File: src/rtl/spi_master_regs.sv
// Register-mapped SPI master (mode 0, MSB first) fed by the AXI-Lite IPIF bridge.
// CTRL/STATUS/TXDATA/RXDATA are presented in parallel; the bridge muxes the read word.
module spi_master_regs #(
  parameter int unsigned FRAME_BITS = 8,
  parameter logic [7:0]  DIV_RESET  = 8'd4
) (
  input  logic         ACLK,
  input  logic         ARESETn,
  input  logic [31:0]  bus2ip_data,
  input  logic [3:0]   bus2ip_wrce,
  input  logic [3:0]   bus2ip_rdce,
  output logic [127:0] ip2bus_data,
  output logic         ip2bus_wrack,
  output logic         ip2bus_rdack,
  output logic         spi_sck,
  output logic         spi_mosi,
  input  logic         spi_miso,
  output logic         spi_ss_n
);

  localparam int unsigned HW = $clog2(2 * FRAME_BITS + 1);
  localparam logic [HW-1:0] HALF_LAST = HW'(2 * FRAME_BITS - 1);

  typedef enum logic [1:0] {IDLE, LEAD, XFER, TRAIL} state_t;

  state_t                state, state_next;
  logic                  wr_seen, rd_seen;
  logic                  do_wr, do_rd;
  logic                  wr_ctrl, wr_status, wr_tx, rd_rx;
  logic [7:0]            clkdiv, div_lat, cnt;
  logic                  ss_hold, rx_valid, overrun;
  logic [FRAME_BITS-1:0] txdata, rxdata, shift;
  logic [HW-1:0]         half;
  logic                  cnt_done, busy, frame_done, ss_n_next;
  logic                  unused_bus;

  // One access per assertion of a chip enable: act on its rising edge only.
  assign do_wr     = (|bus2ip_wrce) & ~wr_seen;
  assign do_rd     = (|bus2ip_rdce) & ~rd_seen;
  assign wr_ctrl   = do_wr & bus2ip_wrce[0];
  assign wr_status = do_wr & bus2ip_wrce[1] & ~bus2ip_wrce[0];
  assign wr_tx     = do_wr & bus2ip_wrce[2] & ~(|bus2ip_wrce[1:0]);
  assign rd_rx     = do_rd & bus2ip_rdce[3];

  assign busy       = (state != IDLE);
  assign cnt_done   = (cnt == div_lat);
  assign frame_done = (state == TRAIL) & cnt_done;
  assign unused_bus = &{1'b0, bus2ip_data};

  assign ip2bus_data = {32'(rxdata), 32'(txdata),
                        {29'd0, overrun, rx_valid, busy},
                        {23'd0, ss_hold, clkdiv}};

  // State register.
  always_ff @(posedge ACLK or negedge ARESETn) begin
    if (!ARESETn) state <= IDLE;
    else          state <= state_next;
  end

  // Next state and slave-select target.
  always_comb begin
    state_next = state;
    ss_n_next  = 1'b1;
    case (state)
      IDLE:    if (wr_tx)                           state_next = LEAD;
      LEAD:    if (cnt_done)                        state_next = XFER;
      XFER:    if (cnt_done && (half == HALF_LAST)) state_next = TRAIL;
      TRAIL:   if (cnt_done)                        state_next = IDLE;
      default:                                      state_next = IDLE;
    endcase
    ss_n_next = ~((state_next != IDLE) | (wr_ctrl ? bus2ip_data[8] : ss_hold));
  end

  // Bus acknowledges and register file.
  always_ff @(posedge ACLK or negedge ARESETn) begin
    if (!ARESETn) begin
      wr_seen      <= 1'b0;
      rd_seen      <= 1'b0;
      ip2bus_wrack <= 1'b0;
      ip2bus_rdack <= 1'b0;
      clkdiv       <= DIV_RESET;
      ss_hold      <= 1'b0;
      rx_valid     <= 1'b0;
      overrun      <= 1'b0;
      txdata       <= '0;
      rxdata       <= '0;
    end else begin
      wr_seen      <= |bus2ip_wrce;
      rd_seen      <= |bus2ip_rdce;
      ip2bus_wrack <= do_wr;
      ip2bus_rdack <= do_rd;
      if (wr_ctrl) begin
        clkdiv  <= bus2ip_data[7:0];
        ss_hold <= bus2ip_data[8];
      end
      // Frame completion beats a same-cycle clear.
      if (frame_done)                                 rx_valid <= 1'b1;
      else if ((wr_status & bus2ip_data[1]) | rd_rx)  rx_valid <= 1'b0;
      if (wr_tx & busy)                               overrun  <= 1'b1;
      else if (wr_status & bus2ip_data[2])            overrun  <= 1'b0;
      if (wr_tx & ~busy) txdata <= bus2ip_data[FRAME_BITS-1:0];
      if (frame_done)    rxdata <= shift;
    end
  end

  // Half-period timing, shift register and SPI pins.
  always_ff @(posedge ACLK or negedge ARESETn) begin
    if (!ARESETn) begin
      cnt      <= 8'd0;
      half     <= '0;
      div_lat  <= 8'd0;
      shift    <= '0;
      spi_sck  <= 1'b0;
      spi_mosi <= 1'b0;
      spi_ss_n <= 1'b1;
    end else begin
      spi_ss_n <= ss_n_next;
      if (state == IDLE) begin
        cnt  <= 8'd0;
        half <= '0;
        if (wr_tx) begin
          div_lat  <= clkdiv;
          shift    <= bus2ip_data[FRAME_BITS-1:0];
          spi_mosi <= bus2ip_data[FRAME_BITS-1];
        end
      end else begin
        cnt <= cnt_done ? 8'd0 : cnt + 8'd1;
        // Even half periods end in a rising edge (sample), odd ones in a falling edge.
        if ((state == XFER) && cnt_done) begin
          half <= half + HW'(1);
          if (!half[0]) begin
            spi_sck <= 1'b1;
            shift   <= (shift << 1) | FRAME_BITS'(spi_miso);
          end else begin
            spi_sck  <= 1'b0;
            spi_mosi <= shift[FRAME_BITS-1];
          end
        end
      end
    end
  end

endmodule
File: config.mk
export PLATFORM = ihp-sg13g2
export DESIGN_NAME = spi_master_regs
export DESIGN_NICKNAME = d
export VERILOG_FILES = /design/src/rtl/spi_master_regs.sv
export SDC_FILE = /design/constraint.sdc
export NUM_CORES = 1
export LEC_CHECK = 0
export ABC_AREA = 1
export BUFFER_PORTS_ARGS = -buffer_cell sg13g2_buf_2
export CORE_ASPECT_RATIO = 1.5
export CORE_UTILIZATION = 40
export DETAILED_ROUTE_END_ITERATION = 16
export PLACE_DENSITY = 0.73
export SYNTH_ARGS = -nofsm -noshare
export SYNTH_HDL_FRONTEND = slang
export SYNTH_SLANG_ARGS = --single-unit
export TNS_END_PERCENT = 10
File: constraint.sdc
create_clock -name ACLK -period 1.1 [get_ports ACLK]
set_input_delay 0.165 -clock ACLK [delete_from_list [all_inputs] [get_ports ACLK]]
set_output_delay 0.165 -clock ACLK [all_outputs]
set_load 0.02 [all_outputs]
==> results.yml, run 1 <==
worst_setup_path:
  r2r.worst_path.cells: 9
  worstPathArrival_ps: 1270
  timing.rr.end: "spi_sck"
  path_class: "reg -> reg"
  start_kind: "flop"
  critPathMaxFanout: 3
  cp-end-kind: "flop"
  critical_path_required_ps: 1250
  worstSetupStartpoint: "cnt[0]"
  timing.rr.start: "cnt[0]"
  endpoint: "spi_sck"
  r2r_setup_slack_ps: -20
clock_network:
  clockBufferDepth: 2
  clock-sinks: 65
  cts_buffers: 17
  cts_tree: "built"
  cts_hold_buf: 0
  htree_levels: 4
  cts_root_buf: "buf_8"
  clkTransAtPathRegs_ps: 30
  clock_latency_ps: 290
synthesis:
  synthesis.area_sq_um: 6000
  synth.avg_cell_area_sq_um: 14.7
  ys_seq_area_frac: 0.531
  netlist.area_leader.share: 0.531
  synth_top_cell_by_area: "dfrbpq_1"
  synth-seq-cells: 65
  synth_common_cells: "buf_1 (107), nand2_1 (77), dfrbpq_1 (65)"
  synthFlopType: "dfrbpq_1"
  synth_cells: 408
  synth.distinct_cells: 29
  synth.area.top_cells: "dfrbpq_1 (53%), buf_1 (13%), nand2_1 (9.3%)"
  yosysWarnings: 1
  yosys.cell_count.top_type: "buf_1"
die:
  start_util: 0.410
  ios: 176
  dieArea_sq_um: 25000
  die_y_um: 185
  die_w_um: 135
  nWellTaps: 0
  num_rows: 39
  core-area_sq_um: 14600
global_routing:
  grt_pass1_wl_mm: 18.7
  grt_max_degree: 17
  gr-total-overflow: 0
  first_global_vias: 2735
  antenna_found_initial: 0
  track_usage: 0.0692
routing:
  wl_per_cell_um: 23.2
  vias: 2543
  drcViolationCount: 0
  drt_first_pass_iters: 5
  ant_nets: 0
  viasPerCell: 4.81
  first_iter_violations: 103
  routed_wl_mm: 12.3
timing:
  clock_skew_ps: 4.76
  fanout_violations: 1
  fin_tns_setup_ps: -19.6
  setup_slack_ps: -19.6
  maxSlewViolCount: 0
  slew_headroom: 0.915
  rsz0062_at_grt: "true"
  finalCritPeriodShare: 1.02
  hold_slack_ps: 28.8
  period_needed_ps: 1120
  worst_pin_slew_ps: 214
  hold_violations: 0
  finalSetupViolCount: 1
  fmaxAchievable_ghz: 0.893
hold_path:
  hold_class: "in -> reg"
placement:
  portBuffers: 52
  post-place-ws_ps: -30.3
  hpwl_mm: 10.0
  place_area_sq_um: 6750
  place.gp.congestion: 0.594
  numPlacedInstances: 488
power_and_ir_drop:
  p_per_area_nw_per_um2: 1050
  peakVddDrop_uv: 14900
  combPwrFrac: 0.143
  leakagePower_nw: 484
  seqPwrFrac: 0.479
  p_sw_frac: 0.219
  p_clk_frac: 0.378
  finalPower_mw: 8.13
  switchingPower_mw: 1.78
  intPower_mw: 6.35
cells_and_area:
  final_util: 0.528
  final_area_sq_um: 7740
  fin_cells: 529
  areaGrowthSynthToFinish_pct: 28.9
  nNetsFinal: 559
  nFillCells: 816
  drive_above_1_share: 0.221
  diodes: 0
outcome:
  violations: "max-fanout violations, negative setup slack"
  status: "finished, violations left"
run:
  cap_viol_max_count: 0
## layout make-up
class | instances | area, sq um | area share
multi-input combinational | 198 | 1840 | 0.238
timing repair buffer | 102 | 960 | 0.124
inverter | 32 | 178 | 0.0230
sequential | 65 | 3200 | 0.414
tie | 100 | 726 | 0.0938
clock buffer | 17 | 749 | 0.0969
clock inverter | 15 | 81.6 | 0.0106
## cells in the final DEF (no fill, tap or decap)
master and n:
tielo 100, nand2_1 73, buf_2 61, dfrbpq_1 56
inv_1 45, o21ai_1 32, buf_1 31, nor2_1 19
buf_16 16, xnor2_1 12, nand3_1 10, a21oi_1 9
dfrbpq_2 9, mux2_1 8, nand2_2 7, nor2_2 6
buf_4 6, nor3_1 5, buf_8 5, or2_1 2
inv_2 2, nor2b_2 2, nor4_1 2, a21oi_2 2
nor2b_1 1, and3_1 1, or4_1 1, and2_1 1
nor3_2 1, nand3b_1 1, nand2b_1 1, a21o_1 1
xor2_1 1
## logic make-up (layout without fill, tap and decap cells)
family                    count (synthesis)  count (layout)  share of synthesized area
AOI/OAI and AO/OA                        44              44                     0.0671
and+or+nand+nor                         133             133                      0.177
buffers and inverters                   144             166                      0.169
DFF                                      65              65                      0.531
other                                     1             100                    0.00121
muxes                                     8               8                     0.0242
xor gates and xnor gates                 13              13                     0.0314
## power by group through the flow
| stage | clock (mW) | combinational (mW) | sequential [mW] |
|---|---|---|---|
| after floorplan | 0 | 0.686 | 3.96 |
| after global placement | 0 | 1.07 | 3.90 |
| after detailed placement | 0 | 1.10 | 3.91 |
| after CTS | 3.11 | 1.15 | 3.89 |
| after global routing | 3.22 | 1.30 | 3.93 |
| final | 3.07 | 1.17 | 3.89 |
## worst min path at each step
| stage | startpoint | endpoint | cells after the start |
|---|---|---|---|
| floorplan | bus2ip_data[2] | clkdiv[2] | 1 |
| global placement | wr_seen | ip2bus_wrack | 1 |
| detailed placement | wr_seen | ip2bus_wrack | 1 |
| CTS | bus2ip_data[2] | clkdiv[2] | 2 |
| global route | bus2ip_data[2] | clkdiv[2] | 2 |
| finish | bus2ip_data[2] | clkdiv[2] | 2 |
## worst max-delay path: stages, from the launching register on
cell      delay, ps
dfrbpq_2        200
xnor2_1         100
nand2_1          70
nor2_2           90
buf_1            90
nand3_1         100
buf_1           140
inv_1            60
nand2_1          80
o21ai_1          60
## layer usage
metal	GRT usage	vias up	wire, um
Metal5	0	-	0
Metal4	0.00148	0	327
Metal3	0.102	50	5150
Metal2	0.183	1132	6800
Metal1	-	1361	-
## what timing repair did
action                                  in CTS  in global routing
setup buffers                                9                  0
pin swaps                                    5                  2
hold endpoints to repair                     0                  0
gates resized for setup                     12                 14
endpoints found under the setup margin       4                 29
## sequential cells by signal, summed over array words and instances (netlist names)
register	cells
state	2
clkdiv	8
cnt	8
half	5
overrun	1
rd_seen	1
rx_valid	1
ip2bus_rdack	1
div_lat	8
ss_hold	1
spi_sck	1
spi_mosi	1
spi_ss_n	1
wr_seen	1
txdata	8
rxdata	8
ip2bus_wrack	1
shift	8
(Power assumes the default switching activity.)
==> run 2, diff against run 1 <==
--- a/config.mk
+++ b/config.mk
@@ -8,9 +8,10 @@
 export ABC_AREA = 1
 export BUFFER_PORTS_ARGS = -buffer_cell sg13g2_buf_2
 export CORE_ASPECT_RATIO = 1.5
-export CORE_UTILIZATION = 40
+export CORE_UTILIZATION = 43
 export DETAILED_ROUTE_END_ITERATION = 16
-export PLACE_DENSITY = 0.73
+export PLACE_DENSITY = 0.78
+export REMOVE_ABC_BUFFERS = 1
 export SYNTH_ARGS = -nofsm -noshare
 export SYNTH_HDL_FRONTEND = slang
 export SYNTH_SLANG_ARGS = --single-unit
==> results.yml, run 2 (synthesis results as in run 1) <==
worst_setup_path:
  worstPathArrival_ps: 1250
  path_class: "reg -> reg"
  critical_path_required_ps: 1250
  worst-path-buf-inv: 2
  slowest_delay_ps: 190
  start_kind: "flop"
  critPathMaxFanout: 8
  r2r_setup_slack_ps: -1
  crit_chain: "xnor2_1 > nand2_1 > nor2_2 > nand2_2 > nor3_2 > buf_8 > buf_8 > nand2_2 > o21ai_1"
  crit_slowest_cell: "dfrbpq_1"
  cp-end-kind: "flop"
  crit_family: "simple AND/OR/NAND/NOR gates"
routing:
  first_iter_violations: 173
  vias: 2562
  ant_nets: 0
  viasPerCell: 4.87
  routed_wl_mm: 12.9
  wl_per_cell_um: 24.4
  drt_first_pass_iters: 4
  drcViolationCount: 0
timing:
  slew_headroom: 0.910
  finalSetupViolCount: 1
  worst_pin_slew_ps: 225
  setup_slack_ps: -1.41
  fin_tns_setup_ps: -1.41
  fanout_violations: 1
  period_needed_ps: 1100
  finalCritPeriodShare: 1.00
  fmaxAchievable_ghz: 0.908
  rsz0062_at_grt: "true"
  maxSlewViolCount: 0
  clock_skew_ps: 11.6
  hold_violations: 0
outcome:
  status: "finished, violations left"
  violations: "max-fanout violations, negative setup slack"
global_routing:
  metal3_usage: 0.101
  busiest_layer: "Metal2"
  gr-total-overflow: 0
  antenna_found_initial: 0
  grt.metal2_usage: 0.225
  first_global_vias: 2645
  metal4_usage: 0.000205
  grt_max_degree: 17
  grt_pass1_wl_mm: 19.2
  track_usage: 0.0769
hold_path:
  hold_class: "in -> reg"
die:
  core-area_sq_um: 13400
  dieArea_sq_um: 23600
  ios: 176
  die_w_um: 131
  start_util: 0.447
  nWellTaps: 0
  num_rows: 37
  die_y_um: 180
placement:
  portBuffers: 52
  hpwl_mm: 10.3
  post-place-ws_ps: -44.2
  place.gp.congestion: 0.593
power_and_ir_drop:
  leakagePower_nw: 405
  seqPwrFrac: 0.479
  intPower_mw: 6.35
  p_per_area_nw_per_um2: 1050
  peakVddDrop_uv: 6780
  finalPower_mw: 8.16
  switchingPower_mw: 1.81
  p_clk_frac: 0.377
  combPwrFrac: 0.143
  p_sw_frac: 0.222
cells_and_area:
  nNetsFinal: 556
  final_common_cell: "tielo"
  drive_above_1_share: 0.243
  diodes: 0
  multiInputGateArea_sq_um: 1870
  nFillCells: 717
  areaGrowthSynthToFinish_pct: 29.4
  register_area_sq_um: 3200
  final_cell_mix: "tielo (100), nand2_1 (65), buf_2 (65)"
run:
  cap_viol_max_count: 0
clock_network:
  clock-sinks: 65
  cts_buffers: 17
  clockBufferDepth: 2
  cts_tree: "built"
  htree_levels: 4
  clock_latency_ps: 290
  cts_root_buf: "buf_8"
  clkTransAtPathRegs_ps: 30
-- run 2: cell types whose count changed in the layout (fill, tap and decap cells not counted), sizes merged --
cell | previous run | this run
buf | 119 | 116
-- run 2: routing by layer --
metal,routed length (um),vias up
Metal5,0,-
Metal4,393,0
Metal3,5150,56
Metal1,-,1358
Metal2,7310,1148
-- run 2: stage by stage --
stage / hold slack [ps] / std cells / area (sq um) / utilization
global placement: 267 / 491 / 6750 / 0.503
detailed placement: 280 / 491 / 6750 / 0.503
finish: 30.2 / 526 / 7770 / 0.579
global route: 0.0766 / 526 / 7770 / 0.579
CTS: 20.6 / 526 / 7680 / 0.572
floorplan: 247 / 395 / 5880 / -
-- run 2: timing repair --
item	CTS	global route
setup endpoints to repair	20	30
pin swaps	7	9
setup buffers	3	0
gates resized for setup	17	22
hold buffers	0	0
-- run 2: worst paths after layout --
path,start,to,cells past startpoint
worst min register to register,wr_seen,ip2bus_wrack,1
worst min-delay path,bus2ip_data[2],clkdiv[2],2
max in group asynchronous,ARESETn,txdata[4],3
worst max-delay path,cnt[4],rxdata[0],9
min in group asynchronous,ARESETn,rd_seen,1
worst max register to register,cnt[4],rxdata[0],9
-- run 2: worst reg2reg max path, stage by stage, from the launching register on --
cell and delay, ps:
dfrbpq_1 190, xnor2_1 100, nand2_1 90, nor2_2 100
nand2_2 100, nor3_2 100, buf_8 110, buf_8 80
nand2_2 40, o21ai_1 50
-- run 2: final cells by class --
type,instances,share of cell area
Tie cell,100,0.0934
Clock buffer,17,0.0965
Clock inverter,15,0.0105
Multi-Input combinational cell,198,0.240
Timing Repair Buffer,99,0.125
Sequential cell,65,0.412
Inverter,32,0.0229
-- run 2: power by group through the flow --
stage          sequential, mW  clock [mW]  combinational [mW]
4_1_cts                  3.91        3.12                1.11
6_report                 3.91        3.08                1.17
3_5_place_dp             3.92           0                1.09
5_1_grt                  3.95        3.23                1.30
3_3_place_gp             3.91           0                1.06
2_1_floorplan            3.98           0               0.575
==> run 3, diff against run 2 <==
==> constraint.sdc (replaced) <==
create_clock -name ACLK -period 1 [get_ports ACLK]
set_input_delay 0.15 -clock ACLK [delete_from_list [all_inputs] [get_ports ACLK]]
set_output_delay 0.15 -clock ACLK [all_outputs]
set_load 0.02 [all_outputs]
==> results.yml, run 3 (synthesis results as in run 1) <==
die:
  ios: 176
  die_y_um: 180
  die_w_um: 131
  core-area_sq_um: 13400
  nWellTaps: 0
  dieArea_sq_um: 23600
  start_util: 0.447
  num_rows: 37
worst_setup_path:
  path_class: "reg -> reg"
  crit_slowest_cell: "dfrbpq_2"
  critical_path_required_ps: 1170
  crit_family: "simple AND/OR/NAND/NOR gates"
  crit_chain: "xnor2_1 > nand2_1 > nor2_2 > nand2_2 > buf_2 > nand2_2 > buf_1 > o21ai_1 > nor2_1 > nand2_2"
  worstPathArrival_ps: 1310
  cp_common_cell: "nand2_2"
  start_kind: "flop"
  worst-path-buf-inv: 2
  critPathMaxFanout: 3
  cp-end-kind: "flop"
  slowest_delay_ps: 190
cells_and_area:
  diodes: 0
  final_area_sq_um: 8080
  drive_above_1_share: 0.240
  nNetsFinal: 581
  final_cell_mix: "tielo (100), nand2_1 (61), buf_2 (61)"
  final_common_cell: "tielo"
  areaGrowthSynthToFinish_pct: 34.6
routing:
  viasPerCell: 4.78
  wl_per_cell_um: 23.3
  first_iter_violations: 152
  drcViolationCount: 0
  ant_nets: 0
  vias: 2634
  routed_wl_mm: 12.8
  drt_first_pass_iters: 4
timing:
  worst_pin_slew_ps: 176
  maxSlewViolCount: 0
  fmaxAchievable_ghz: 0.875
  rsz0062_at_grt: "true"
  finalCritPeriodShare: 1.14
  hold_violations: 0
  fanout_violations: 1
  fin_tns_setup_ps: -1540
  setup_slack_ps: -143
  clock_skew_ps: 6.53
  period_needed_ps: 1140
  finalSetupViolCount: 35
  slew_headroom: 0.930
placement:
  place_area_sq_um: 6930
  hpwl_mm: 10.3
  post-place-ws_ps: -110
  place.gp.congestion: 0.594
  portBuffers: 52
outcome:
  status: "finished, violations left"
  violations: "max-fanout violations, negative setup slack"
global_routing:
  track_usage: 0.0770
  first_global_vias: 2791
  grt_max_degree: 17
  grt_pass1_wl_mm: 19.4
  antenna_found_initial: 0
  gr-total-overflow: 0
clock_network:
  clock_latency_ps: 290
  cts_tree: "built"
  clock-sinks: 65
  clkTransAtPathRegs_ps: 30
  cts_buffers: 17
  htree_levels: 4
  cts_root_buf: "buf_8"
  clockBufferDepth: 2
power_and_ir_drop:
  leakagePower_nw: 400
  peakVddDrop_uv: 13900
  finalPower_mw: 9.10
  p_per_area_nw_per_um2: 1130
run:
  cap_viol_max_count: 0
hold_path:
  hold_class: "in -> reg"
-- run 3: cell types whose count changed in the layout (fill, tap and decap cells not counted), moves of 4 or more --
| cell | before | now |
|---|---|---|
| buf_2 | 65 | 61 |
| nand2_2 | 15 | 19 |
| buf_1 | 23 | 49 |
| nand2_1 | 65 | 61 |
-- run 3: what timing repair did --
| item | 4_1_cts | 5_1_grt |
|---|---|---|
| pin swaps | 10 | 13 |
| setup buffers | 4 | 1 |
| gates resized for setup | 28 | 21 |
| hold buffers | 1 | 0 |
| endpoints found under the setup margin | 30 | 43 |
| hold endpoints to repair | 1 | 0 |
-- run 3: per-stage QoR --
| step | instances | util | hold WS (ps) |
|---|---|---|---|
| finish | 551 | 0.602 | 44.4 |
| global placement | 513 | 0.516 | 276 |
| global route | 551 | 0.602 | 21.9 |
| detailed placement | 513 | 0.516 | 282 |
| CTS | 550 | 0.593 | 23.4 |
| floorplan | 395 | - | 232 |
-- run 3: final cells by class --
cell class / count / area (sq um)
Fill cell: 657 / 5350
Sequential cell: 65 / 3200
Multi-Input combinational cell: 198 / 1890
Timing Repair Buffer: 124 / 1250
Clock buffer: 17 / 749
Tie cell: 100 / 726
Inverter: 32 / 185
Clock inverter: 15 / 81.6
-- run 3: final timing paths --
path                            slack (ps)  cells past startpoint      startpoint   endpoint
worst max-delay path                  -140                     10          cnt[0]   spi_ss_n
worst min-delay path                    40                      3  bus2ip_wrce[3]    wr_seen
worst max register to register        -140                     10          cnt[0]   spi_ss_n
worst min register to register         290                      2       txdata[1]  txdata[1]
max in group asynchronous              600                      3         ARESETn  txdata[4]
min in group asynchronous               80                      1         ARESETn  rxdata[0]
-- run 3: layer usage --
metal | track usage | vias to the layer above | routed length [um]
Metal4 | 0.00205 | 0 | 335
Metal5 | 0 | - | 0
Metal3 | 0.106 | 54 | 5210
Metal1 | - | 1408 | -
Metal2 | 0.217 | 1172 | 7270
-- run 3: power by group --
part	total, mW	internal (mW)	switching (mW)
Combinational	1.43	0.529	0.900
Sequential	4.29	4.11	0.184
Clock	3.38	2.43	0.944
Total	9.10	7.07	2.03
-- run 3: worst register-to-register path, stage delays in order, from the launching register on --
cell	delay, ps
dfrbpq_2	190
xnor2_1	100
nand2_1	80
nor2_2	100
nand2_2	90
buf_2	100
nand2_2	40
buf_1	70
o21ai_1	90
nor2_1	110
nand2_2	70
